File: config.mk
export PLATFORM = asap7
export DESIGN_NAME = load_store_unit
export DESIGN_NICKNAME = d
export VERILOG_FILES = /design/src/rtl/load_store_unit.sv
export SDC_FILE = /design/constraint.sdc
export NUM_CORES = 1
export LEC_CHECK = 0
export BUFFER_PORTS_ARGS = -buffer_cell BUFx2_ASAP7_75t_R
export CORE_UTILIZATION = 58
export CORNER = BC
export CTS_CLUSTER_DIAMETER = 5
export CTS_CLUSTER_SIZE = 24
export DETAILED_ROUTE_END_ITERATION = 6
export GPL_TIMING_DRIVEN = 0
export PLACE_DENSITY = 0.88
export SYNTH_ARGS = -nofsm -noshare
export SYNTH_HDL_FRONTEND = slang
export SYNTH_SLANG_ARGS = --single-unit
export TNS_END_PERCENT = 30
File: constraint.sdc
# times in ps, capacitances in fF
create_clock -name clk -period 320 [get_ports clk]
set_clock_uncertainty 10 [all_clocks]
set_input_delay 16 -clock clk [delete_from_list [all_inputs] [get_ports clk]]
set_output_delay 16 -clock clk [all_outputs]
set_load 1 [all_outputs]
File: src/rtl/load_store_unit.sv
// load_store_unit: single req/ack data-memory access stage with byte-lane alignment,
// load extension, misalignment/illegal-op detection and request timeout.
module load_store_unit #(
    parameter int TIMEOUT = 64
) (
    input  logic        clk,
    input  logic        rst_n,
    input  logic        start,
    input  logic        is_store,
    input  logic [2:0]  funct3,
    input  logic [31:0] addr,
    input  logic [31:0] store_data,
    output logic        mem_req,
    output logic        mem_we,
    output logic [31:0] mem_addr,
    output logic [31:0] mem_wdata,
    output logic [3:0]  mem_be,
    input  logic [31:0] mem_rdata,
    input  logic        mem_ack,
    output logic [31:0] load_data,
    output logic        done,
    output logic        busy,
    output logic        flag_error,
    output logic        flag_timeout
);
    typedef enum logic [1:0] {IDLE, REQ, DONE, ERR} state_t;
    state_t      state;
    logic [7:0]  cnt;
    logic [1:0]  off;
    logic [2:0]  f3;
    logic        bad;
    logic [3:0]  be;
    logic [31:0] wdata, sh, ext;
    always_comb begin
        bad = funct3 == 3'b011 || funct3[2:1] == 2'b11 || (is_store && funct3[2]) ||
              (funct3[1:0] == 2'b01 && addr[0]) || (funct3[1:0] == 2'b10 && addr[1:0] != 2'b00);
        be = funct3[1:0] == 2'b00 ? 4'b0001 << addr[1:0] :
             funct3[1:0] == 2'b01 ? (addr[1] ? 4'b1100 : 4'b0011) : 4'b1111;
        wdata = !is_store ? 32'h0 :
                funct3[1:0] == 2'b00 ? {4{store_data[7:0]}} :
                funct3[1:0] == 2'b01 ? {2{store_data[15:0]}} : store_data;
        // halfwords are aligned, so a byte-offset shift also covers the 16*addr[1] case
        sh = mem_rdata >> {off, 3'b000};
        ext = f3[1:0] == 2'b00 ? {{24{~f3[2] & sh[7]}}, sh[7:0]} :
              f3[1:0] == 2'b01 ? {{16{~f3[2] & sh[15]}}, sh[15:0]} : sh;
    end
    assign busy = state != IDLE;
    always_ff @(posedge clk or negedge rst_n) begin
        if (!rst_n) begin
            state        <= IDLE;
            cnt          <= '0;
            off          <= '0;
            f3           <= '0;
            mem_req      <= 1'b0;
            mem_we       <= 1'b0;
            mem_addr     <= '0;
            mem_wdata    <= '0;
            mem_be       <= '0;
            load_data    <= '0;
            done         <= 1'b0;
            flag_error   <= 1'b0;
            flag_timeout <= 1'b0;
        end else begin
            done         <= 1'b0;
            flag_error   <= 1'b0;
            flag_timeout <= 1'b0;
            case (state)
                IDLE: if (start) begin
                    if (bad) begin
                        state      <= ERR;
                        done       <= 1'b1;
                        flag_error <= 1'b1;
                    end else begin
                        state     <= REQ;
                        mem_req   <= 1'b1;
                        mem_we    <= is_store;
                        mem_addr  <= {addr[31:2], 2'b00};
                        mem_wdata <= wdata;
                        mem_be    <= be;
                        off       <= addr[1:0];
                        f3        <= funct3;
                    end
                end
                REQ: if (mem_ack || cnt == 8'(TIMEOUT - 1)) begin
                    state        <= DONE;
                    done         <= 1'b1;
                    flag_timeout <= !mem_ack;
                    cnt          <= '0;
                    mem_req      <= 1'b0;
                    mem_we       <= 1'b0;
                    mem_addr     <= '0;
                    mem_wdata    <= '0;
                    mem_be       <= '0;
                    if (mem_ack && !mem_we) load_data <= ext;
                end else begin
                    cnt <= cnt + 8'd1;
                end
                default: state <= IDLE;
            endcase
        end
    end
endmodule

# Word-level counts from Yosys, hierarchy flattened
# Cells that the tools add are included.
[totals] regBits=120 in_bits=104 out_inout_bits=106
[classes] addsub=1 n_eq_ne=10 shift=2 mux=38 bitwise=4 n_reduce_logical=21
[ops] cell="$mux W32" count=10
[ops] cell="$pmux W32 S2" count=2
[ops] cell="$shr A32 B5 Y32" count=1
[ops] cell="$mux W4" count=6
[ops] cell="$mux W1" count=11
[ops] cell="$add A8 B1 Y8 const B" count=1
[ops] cell="$eq A8 B6 Y1 const B" count=1
[ops] cell="$mux W8" count=1
[ops] cell="$pmux W4 S2" count=1
[ops] cell="$eq A2 B1 Y1 const B" count=3
[ops] cell="$logic_not A2 Y1" count=3
[ops] cell="$mux W2" count=3
[ops] cell="$ne A2 B2 Y1 const B" count=3
[ops] cell="$pmux W1 S2" count=3
[ops] cell="$reduce_and A3 Y1" count=2
[ops] cell="$reduce_bool A2 Y1" count=3
[ops] cell="$logic_or A1 B1 Y1" count=5
[ops] cell="$eq A2 B2 Y1 const B" count=2
[ops] cell="$logic_and A1 B1 Y1" count=4
[ops] cell="$pmux W2 S2" count=1
[ops] cell="$reduce_and A4 Y1" count=1
[ops] cell="$shl A1 B2 Y4 const A" count=1
[ops] cell="$eq A3 B2 Y1 const B" count=1
[ops] cell="$and A1 B1 Y1" count=2
[ops] cell="other kinds (3)" count=5

# Longest topological paths before layout
# Gate-level depths: netlist (run 1).
[logic_depth] depth_word=8 ltp_mapped=8 ltp_nobuf=5

# Worst setup path before layout (run 1)
# Ideal clock, no wire load.
[synth_timing] kind="reg2reg" start="register cnt[2]" end="register mem_wdata[13]" setup_time_ps=14.6 arrival_time_ps=191.6 required_ps=295.4 slack_ps=103.8 path_stages_with_launch=8 n_path_buf=2 period_less_slack_ps=216.2 cell_sequence="DFFASRHQNx1 OR5x1 OA31x2 OAI21x1 BUFx6f BUFx4f AND3x1 AO21x2"
[synth_via] elab_chain_cells=4
[synth_rtl] item="start: declaration" line="28" rtl="logic [7:0] cnt;"
[synth_rtl] item="start signal: assignment" line="96" rtl="cnt <= cnt + 8'd1;"
[synth_rtl] item="$eq A8 B6 Y1" line="84" rtl="REQ: if (mem_ack || cnt == 8'(TIMEOUT - 1)) begin"
[synth_rtl] item="$logic_or A1 B1 Y1" line="84"
[synth_rtl] item="$ne A2 B2 Y1 (no source line)"
[synth_rtl] item="$reduce_and A4 Y1 (no source line)"
[synth_rtl] item="end signal: assignment" line="78" rtl="mem_wdata <= wdata;"
[synth_rtl] item="end: declaration" line="16" rtl="output logic [31:0] mem_wdata,"
# Every way passes these cells.
# A chain may end at the register's enable or synchronous reset.

# Worst setup path after layout (run 1)
[layout_timing] start="register state[1]" end="register mem_wdata[24]"
[layout_via] elab_chain_cells=3
[layout_rtl] item="start: declaration" line="27" rtl="state_t state;"
[layout_rtl] item="start signal: assignment" line="50" rtl="state <= IDLE;"
[layout_rtl] item="start signal: assignment" line="70" rtl="state <= ERR;"
[layout_rtl] item="start signal: assignment" line="74" rtl="state <= REQ;"
[layout_rtl] item="$eq A2 B1 Y1 or $logic_not A2 Y1 (tied branches)" line="67" rtl="case (state)"
[layout_rtl] item="$ne A2 B2 Y1 (no source line) or $reduce_bool A2 Y1 (tied branches)"
[layout_rtl] item="$reduce_and A4 Y1 (no source line)"
# Several ways; a longest one is shown, not always the timed one.

==> out/metrics.csv, run 1 <==
metric,value,unit
post-CTS setup buffer count,0,
Synth Instances,713,
Adder-Cell Fraction of Synth Area,0,%
total of max-cap violations,0,
via count,10690,
xor/xnor share of the synthesized area,0.6713,%
ratio of cells with drive above 1 in the final layout,51.24,%
Yosys reg bits,118,
fmax,3743,MHz
Antenna Cells,0,
Pwr per Cell Area,25340,mW/mm^2
"most used cell, CP",BUFx2,
CTS tree,built,
IO Count,210,
pre-CTS setup slack,85.66,ps
count of cell types in the netlist,32,
# setup viols final,0,
Tmin final,267.2,ps
post-cts resize count,0,
Num Clock Sinks,118,
complex-gate fraction of the synthesized area,27.25,%
vias per cell,7.323,
CP Class,register to register,
# H-tree levels,4,
Root Buffer,BUFx4,
wire per inst,2.553,um
Rows,47,
"Req. time, crit path",360,ps
"Reg clk slew, reported paths",13,ps
1st-iter DRT viols,384,
Final TNS setup,0,ps
largest net degree at the start of global routing,45,
GRT Util Overall,18.55,%
Post-DP HPWL,1853,um
worst-path cell chain,NAND2x1 -> BUFx2 -> BUFx2 -> NAND2x1 -> OR4x1 -> BUFx2 -> OAI21x1 -> BUFx2,
top_reg_cell synth,DFFASRHQNx1,
total gr overflow,0,
main combinational cell family by area after synthesis,compound AO/OA/AOI/OAI gates,
Starting Density,58.84,%
Clock Path Buffers,2,
die area,220.1,um^2
Critical Path Sink Type,register,
hold buffers post-CTS,236,
Die Ht,14.84,um
area delta synth->final,52.82,%
Min Hold Slack,0.4317,ps
leakage,0.07629,uW
nets,1457,
type of origin of the critical path,register,
Crit Path Max Fanout,10,
RSZ-0062 raised after global routing,false,
Mapped Area,95.56,um^2
syn avg cell area,0.1340,um^2
Post-Route WL,3728,um
vias in the first global route,9317,
Final Cycle Share,83.49,%
post-layout util,89.92,%
outcome,completed,
number of I/O port buffers,207,
Slew headroom,58.88,%
simple-gate share of the synthesized area,14.86,%
Die Wd,14.84,um
worst-margin pin slew,131.6,ps
Inserted Clock Buffers,17,
global-route wire length before repair,5114,um
overall power,3700,uW
"Warnings, synthesis",1,
Crit path arrival time,307,ps
max-slew violations,0,
Fin. Hold Viols,0,
DRC viols,0,
post-layout worst setup margin,52.83,ps
sequential share of the synthesized area,46.81,%
Min-Delay Path Class,input pin to register,
Clock Latency Late Sink,66,ps
Slowest cell on crit path,DFFASRHQNx1,
Max IR drop VDD,0.007902,V
CORE AREA,162.4,um^2
GPL Wtd Cong,0.5926,
"Async S/R FF share, synth",100.0,%
DRT antenna net count,0,
slowest cell delay on critical path,61,ps
1st-pass router iterations,4,
==> synthesized netlist by cell type, drive strengths merged (8+ instances only) <==
master / number / share of area, %
AND2: 38 / 3.5
AND3: 60 / 5.5
AO21: 133 / 12
AO32: 8 / 0.98
AOI21: 16 / 2.0
AOI22: 16 / 2.4
BUF: 54 / 4.6
DFFASRHQN: 118 / 47
INV: 124 / 5.7
NAND2: 20 / 1.8
NOR2: 15 / 1.4
OA21: 25 / 2.7
OA211: 21 / 2.6
OAI21: 29 / 3.5
OR2: 8 / 0.73
OR4: 10 / 1.1
==> final timing paths <==
| path | cells after the start | slack (ps) | start | end |
|---|---|---|---|---|
| min reg2reg | 1 | 29 | load_data[7]$_DFFE_PN0P_ | load_data[7]$_DFFE_PN0P_ |
| min in group asynchronous | 7 | 8 | rst_n | mem_addr[12]$_DFFE_PN0P_ |
| max | 8 | 53 | state[1]$_DFFE_PN0P_ | mem_wdata[24]$_DFFE_PN0P_ |
| max in group asynchronous | 8 | 209 | rst_n | load_data[13]$_DFFE_PN0P_ |
| min | 5 | 0.4 | mem_rdata[30] | load_data[30]$_DFFE_PN0P_ |
| max reg2reg | 8 | 53 | state[1]$_DFFE_PN0P_ | mem_wdata[24]$_DFFE_PN0P_ |
==> stage by stage <==
stage                     cells  area [um^2]
after global placement     1132        118.6
after global routing       1460        146.0
after CTS                  1402        141.8
after detailed placement   1134        119.2
after floorplan             831        100.7
final                      1460        146.0
==> cells in the final DEF (no fill, tap or decap), drive strengths merged <==
| cell | n |
|---|---|
| BUF | 575 |
| INV | 136 |
| AO21 | 133 |
| DFFASRHQN | 118 |
| TIEHI | 118 |
| AND3 | 60 |
| AND2 | 38 |
| OAI21 | 29 |
| OA21 | 25 |
| OA211 | 21 |
| NAND2 | 20 |
| AOI21 | 16 |
| AOI22 | 16 |
| NOR2 | 15 |
| OR4 | 10 |
| OR2 | 8 |
| AO32 | 8 |
| OR3 | 4 |
| XOR2 | 3 |
| OR5 | 2 |
| OA31 | 2 |
| TIELO | 2 |
| CKINVDC | 2 |
| AO221 | 1 |
| XNOR2 | 1 |
| NAND3 | 1 |
| AO22 | 1 |
| AND4 | 1 |
==> registers in the layout (all words and copies together), names as in the netlist <==
name          count
state             2
flag_timeout      1
mem_we            1
off               2
mem_req           1
flag_error        1
load_data        32
f3                3
mem_addr         30
done              1
mem_wdata        32
cnt               8
mem_be            4
==> final cells by class <==
class / instances / area, um^2
sequential: 118 / 44.73
multi-input combinational: 415 / 40.88
timing repair buffer: 503 / 37.18
fill: 483 / 16.37
inverter: 124 / 5.453
tie: 120 / 5.249
buffer: 54 / 4.403
clock buffer: 18 / 3.601
tap: 94 / 2.741
clock inverter: 14 / 1.793
==> per-layer routing <==
layer | global-route usage, % | routed length, um
M3 | 39.02 | 1883
M5 | 8.641 | 266
M6 | 0.2295 | 7
M7 | 0 | 2
M4 | 6.910 | 665
M2 | 36.20 | 903
==> report_power, final <==
group          switching, uW  internal [uW]
Sequential               153            876
Clock                    299            349
Combinational           1030            994
==> cells by family (layout without fill, tap and decap cells) <==
| group | count (synthesis) | count (layout) |
|---|---|---|
| flops | 118 | 118 |
| xor+xnor | 4 | 4 |
| other cells | 2 | 120 |
| simple gates | 159 | 159 |
| compound gates | 252 | 252 |
| buf+inv | 178 | 713 |
==> critical path: cells and delay by family (launching register included) <==
family                 cells  cell delay, ps
buffers and inverters      4              89
and+or+nand+nor            3              81
DFF                        1              61
AOI/OAI and AO/OA          1               7
Power figures use the tool's default switching activity.
==> run 2: changes to the inputs <==
- ABC_AREA: not set -> 1
- CORE_UTILIZATION: 58 -> 50
- PLACE_DENSITY: 0.88 -> 0.79
- clock period: 320 -> 240 ps (I/O delays scaled with it)
==> out/metrics.csv, run 2 <==
metric,value,unit
max-slew violations,0,
"Reg clk slew, reported paths",11,ps
FF+latch area,44.73,um^2
Inserted Clock Buffers,17,
Slew headroom,55.13,%
Largest regs,"load_data: 32 flops, mem_wdata: 32 flops, mem_addr: 30 flops",
1st-iter DRT viols,181,
Antenna Cells,0,
# H-tree levels,4,
Final Non-Filler Cells,1667,
Die Wd,17.30,um
Crit path arrival time,272,ps
IO Count,210,
area share of the largest cell type after synthesis,38.21,%
Placed Area,141.1,um^2
crit path from,state[1]$_DFFE_PN0P_,
Final TNS setup,0,ps
top_reg_cell synth,DFFASRHQNx1,
syn avg cell area,0.1330,um^2
total of max-cap violations,0,
Min-Delay Path Class,input pin to register,
vias per cell,6.506,
"most common cell after layout, fill and taps aside",BUFx2,
M2 Wirelength,1034,um
Mapped Area,117.1,um^2
CP Class,register to register,
cell count after placement,1317,
Crit Path Max Fanout,10,
r2r startpoint,state[1]$_DFFE_PN0P_,
Clock Latency Late Sink,62,ps
DRT antenna net count,0,
Fin. Hold Viols,0,
via count,10850,
M3 Wirelength,1666,um
Pwr per Cell Area,33420,mW/mm^2
largest area contributor in the netlist,DFFASRHQNx1,
Tmin final,236.3,ps
worst-margin pin slew,143.6,ps
DR WL M4,360,um
count of cell types in the netlist,27,
outcome,completed,
Final Cycle Share,98.48,%
ratio of cells with drive above 1 in the final layout,46.30,%
Starting Density,50.84,%
"Req. time, crit path",276,ps
Critical Path Sink Type,register,
"Async S/R FF share, synth",100.0,%
top-count cell post-synth,INVx1,
CTS tree,built,
ranking of synthesized cells by area,"DFFASRHQNx1 38%, OAI21x1 10%, NAND3x1 9.5%, NAND2x1 7.5%, AOI21x1 6.3%",
Die Ht,17.30,um
leakage,0.08908,uW
most frequent cells in the layout,"564 x BUFx2, 125 x INVx1, 118 x DFFASRHQNx1, 118 x TIEHIx1, 104 x OAI21x1",
fillcell total,1004,
Multi-input gate area,60.80,um^2
DRC viols,0,
wire per inst,1.970,um
1st-pass router iterations,4,
type of origin of the critical path,register,
Yosys reg bits,118,
total gr overflow,0,
largest net degree at the start of global routing,57,
GRT Util Overall,12.50,%
global-route wire length before repair,4831,um
area delta synth->final,44.76,%
Num Clock Sinks,118,
"Warnings, synthesis",1,
Post-Route WL,3284,um
vias in the first global route,9927,
number of I/O port buffers,205,
Rows,56,
Root Buffer,BUFx4,
"top cells by count, synth","126 x INVx1, 118 x DFFASRHQNx1, 104 x OAI21x1",
Post-DP HPWL,2099,um
Clock Path Buffers,2,
Max IR drop VDD,0.01214,V
CORE AREA,230.2,um^2
# setup viols final,0,
Synth Instances,880,
GPL Wtd Cong,0.5692,
Hold Startpoint,mem_rdata[28],
Finished Cell Area,169.5,um^2
fmax,4231,MHz
die area,299.3,um^2
Top Metal Used,M5,
nets,1647,
sequential share of the synthesized area,38.21,%
## run 2: power breakdown
part / internal [uW] / switching, uW / total, uW
combinational: 1450 / 2030 / 3480
sequential: 1180 / 145 / 1320
clock: 533 / 325 / 858
total: 3160 / 2500 / 5660
## run 2: critical path, cell delays in order (launching register included)
cell and delay [ps]:
DFFASRHQNx1 43, INVx1 13, NOR2x1 11, BUFx3 24, INVx3 15, OAI21x1 23
BUFx6f 21, BUFx3 28, OAI21x1 10, NAND2x1 12
## run 2: area by class of cell
| type | instances | area share, % |
|---|---|---|
| timing repair buffer | 526 | 22.95 |
| clock buffer | 25 | 2.702 |
| buffer | 64 | 3.295 |
| clock inverter | 6 | 0.2839 |
| inverter | 131 | 3.467 |
| sequential | 118 | 26.40 |
| multi-input combinational | 565 | 35.88 |
| tie | 120 | 3.097 |
| tap | 112 | 1.927 |
## run 2: what timing repair did
| action | 4_1_cts | 5_1_grt |
|---|---|---|
| resized for setup | 0 | 1 |
| endpoints found under the setup margin | 30 | 41 |
| hold buffers | 271 | 45 |
| setup buffers | 1 | 2 |
| endpoints found under the hold margin | 233 | 38 |
## run 2: logic make-up after synthesis
group | Yosys count | share of synthesized area (%)
buf+inv | 195 | 9.777
simple gates | 322 | 28.52
other cells | 2 | 0.07473
compound gates | 242 | 23.28
xor+xnor | 1 | 0.1370
flops | 118 | 38.21
## run 2: per-layer routing
metal / vias up / track usage (%)
M5: 0 / 5.484
M2: 5666 / 27.00
M3: 943 / 25.62
M7: - / 0
M4: 231 / 3.164
M1: 4005 / -
M6: 0 / 0
## run 2: path summary, 6_finish.rpt
kind	slack (ps)	cells after the start	endpoint
worst max-delay path	4	9	mem_addr[11]$_DFFE_PN0P_
worst min-delay path	1	7	load_data[28]$_DFFE_PN0P_
worst max register to register	4	9	mem_addr[11]$_DFFE_PN0P_
worst min register to register	32	1	mem_req$_DFFE_PN0P_
max in group asynchronous	136	8	mem_wdata[13]$_DFFE_PN0P_
min in group asynchronous	8	7	load_data[23]$_DFFE_PN0P_
## run 2: through the flow
step	utilization, %	hold WS [ps]	total power, uW	setup slack [ps]
global placement	60.99	17.40	4384	-2.741
CTS	72.09	-24.47	5580	4.343
global route	73.60	0.6167	5837	-0.1144
detailed placement	61.28	6.304	4413	-3.702
finish	73.60	1.460	5664	3.656
floorplan	-	-14.90	3765	20.20
==> run 3: changes to the inputs <==
- PLACE_DENSITY: 0.79 -> not set
- PLACE_DENSITY_LB_ADDON: not set -> 0.3
==> out/metrics.csv, run 3 (same netlist as run 2, synthesis figures left out) <==
metric,value,unit
GPL Wtd Cong,0.5763,
CORE AREA,230.2,um^2
Die Wd,17.30,um
Fin. Hold Viols,0,
Critical Path Sink Type,register,
nets,1650,
ratio of cells with drive above 1 in the final layout,46.31,%
Tmin final,235.1,ps
R2R setup slack,5,ps
Starting Density,50.84,%
1st-pass router iterations,6,
1st-iter DRT viols,175,
CTS tree,built,
die area,299.3,um^2
Die Ht,17.30,um
Root Buffer,BUFx4,
Post-Route WL,3117,um
Crit Path Max Fanout,10,
Slew headroom,62.37,%
Final Cycle Share,97.98,%
area delta synth->final,45.67,%
Largest regs,"load_data: 32 flops, mem_wdata: 32 flops, mem_addr: 30 flops",
# H-tree levels,4,
largest net degree at the start of global routing,59,
IO Count,210,
"most common cell after layout, fill and taps aside",BUFx2,
most frequent cells in the layout,"558 x BUFx2, 126 x INVx1, 118 x DFFASRHQNx1, 118 x TIEHIx1, 104 x OAI21x1",
Max IR drop VDD,0.01157,V
Rows,56,
total gr overflow,0,
Clock Latency Late Sink,61,ps
CP Class,register to register,
Inserted Clock Buffers,17,
worst hold path cell count,6,
wire per inst,1.868,um
global-route wire length before repair,4715,um
max-slew violations,0,
"Req. time, crit path",275,ps
vias per cell,6.322,
Pwr per Cell Area,33940,mW/mm^2
Hold Startpoint,store_data[6],
total of max-cap violations,0,
fmax,4253,MHz
vias in the first global route,9903,
# setup viols final,0,
Final TNS setup,0,ps
worst-margin pin slew,120.4,ps
Antenna Cells,0,
Num Clock Sinks,118,
leakage,0.09032,uW
"Reg clk slew, reported paths",10,ps
DRC viols,0,
outcome,completed,
via count,10550,
GRT Util Overall,12.19,%
Worst Hold End,mem_wdata[30]$_DFFE_PN0P_,
post-layout util,74.06,%
Post-DP HPWL,2064,um
r2r startpoint,state[1]$_DFFE_PN0P_,
DRT antenna net count,0,
worst r2r dst,mem_addr[12]$_DFFE_PN0P_,
Crit path arrival time,271,ps
Reg2Reg Depth,9,
type of origin of the critical path,register,
number of I/O port buffers,205,
Clock Path Buffers,2,
Min-Delay Path Class,input pin to register,
==> run 3: how the worst max path moves through the flow <==
| stage | endpoint | from | cells past startpoint | slack (ps) |
|---|---|---|---|---|
| 2_1_floorplan | mem_addr[10]$_DFFE_PN0P_ | state[1]$_DFFE_PN0P_ | 9 | 20 |
| 3_3_place_gp | mem_addr[8]$_DFFE_PN0P_ | state[1]$_DFFE_PN0P_ | 9 | -3 |
| 3_5_place_dp | mem_wdata[18]$_DFFE_PN0P_ | state[1]$_DFFE_PN0P_ | 9 | -4 |
| 4_1_cts | mem_wdata[31]$_DFFE_PN0P_ | state[0]$_DFFE_PN0P_ | 9 | 2 |
| 5_1_grt | mem_addr[9]$_DFFE_PN0P_ | state[1]$_DFFE_PN0P_ | 9 | -2 |
| 6_report | mem_addr[12]$_DFFE_PN0P_ | state[1]$_DFFE_PN0P_ | 9 | 5 |
==> run 3: through the flow <==
| step | instances | worst slack (ps) | hold slack, ps | total power (uW) | area [um^2] |
|---|---|---|---|---|---|
| 5_1_grt | 1669 | -1.631 | 0.5342 | 5974 | 170.5 |
| 3_3_place_gp | 1315 | -3.121 | 18.40 | 4384 | 140.4 |
| 4_1_cts | 1619 | 2.343 | -24.15 | 5704 | 166.8 |
| 2_1_floorplan | 998 | 20.20 | -14.90 | 3765 | 122.2 |
| 6_report | 1669 | 4.852 | 0.1059 | 5787 | 170.5 |
| 3_5_place_dp | 1317 | -4.135 | 6.795 | 4406 | 141.1 |
==> run 3: layout make-up <==
class                      count  area, um^2
tie                          120       5.249
fill                        1058       59.72
timing repair buffer         529       39.16
tap                          112       3.266
buffer                        64       5.628
inverter                     131       5.861
clock inverter                 3      0.2479
sequential                   118       44.73
clock buffer                  27       5.584
multi-input combinational    565       60.80
==> run 3: layer usage <==
layer	GRT usage, %	share of wire [%]	wire [um]	vias to the layer above
M4	3.204	12	368	184
M1	-	-	-	4010
M5	5.377	5.5	171	4
M2	27.25	32	1003	5453
M3	24.12	50	1567	898
M6	0	0.064	2	2
M7	0	0.064	2	-
==> run 3: timing repair <==
item	CTS	global route
cloned	0	0
pin swaps	0	1
hold buffers	271	45
endpoints found under the setup margin	30	40
endpoints found under the hold margin	233	38
setup buffers	1	5
gates resized for setup	0	3
==> run 3: worst max-delay path, cell delays in order (launching register included) <==
cell and delay (ps):
DFFASRHQNx1 43, INVx1 13, NOR2x1 12, BUFx3 24, INVx3 16, OAI21x1 21, BUFx6f 21, BUFx3 27
OAI21x1 11, NAND2x1 11
==> run 3: where the power goes <==
part / switching (uW) / leakage [uW] / internal (uW) / total [uW]
logic: 2020 / 0.0715 / 1470 / 3490
registers: 140 / 0.0133 / 1180 / 1320
clock network: 321 / 0.00552 / 659 / 980
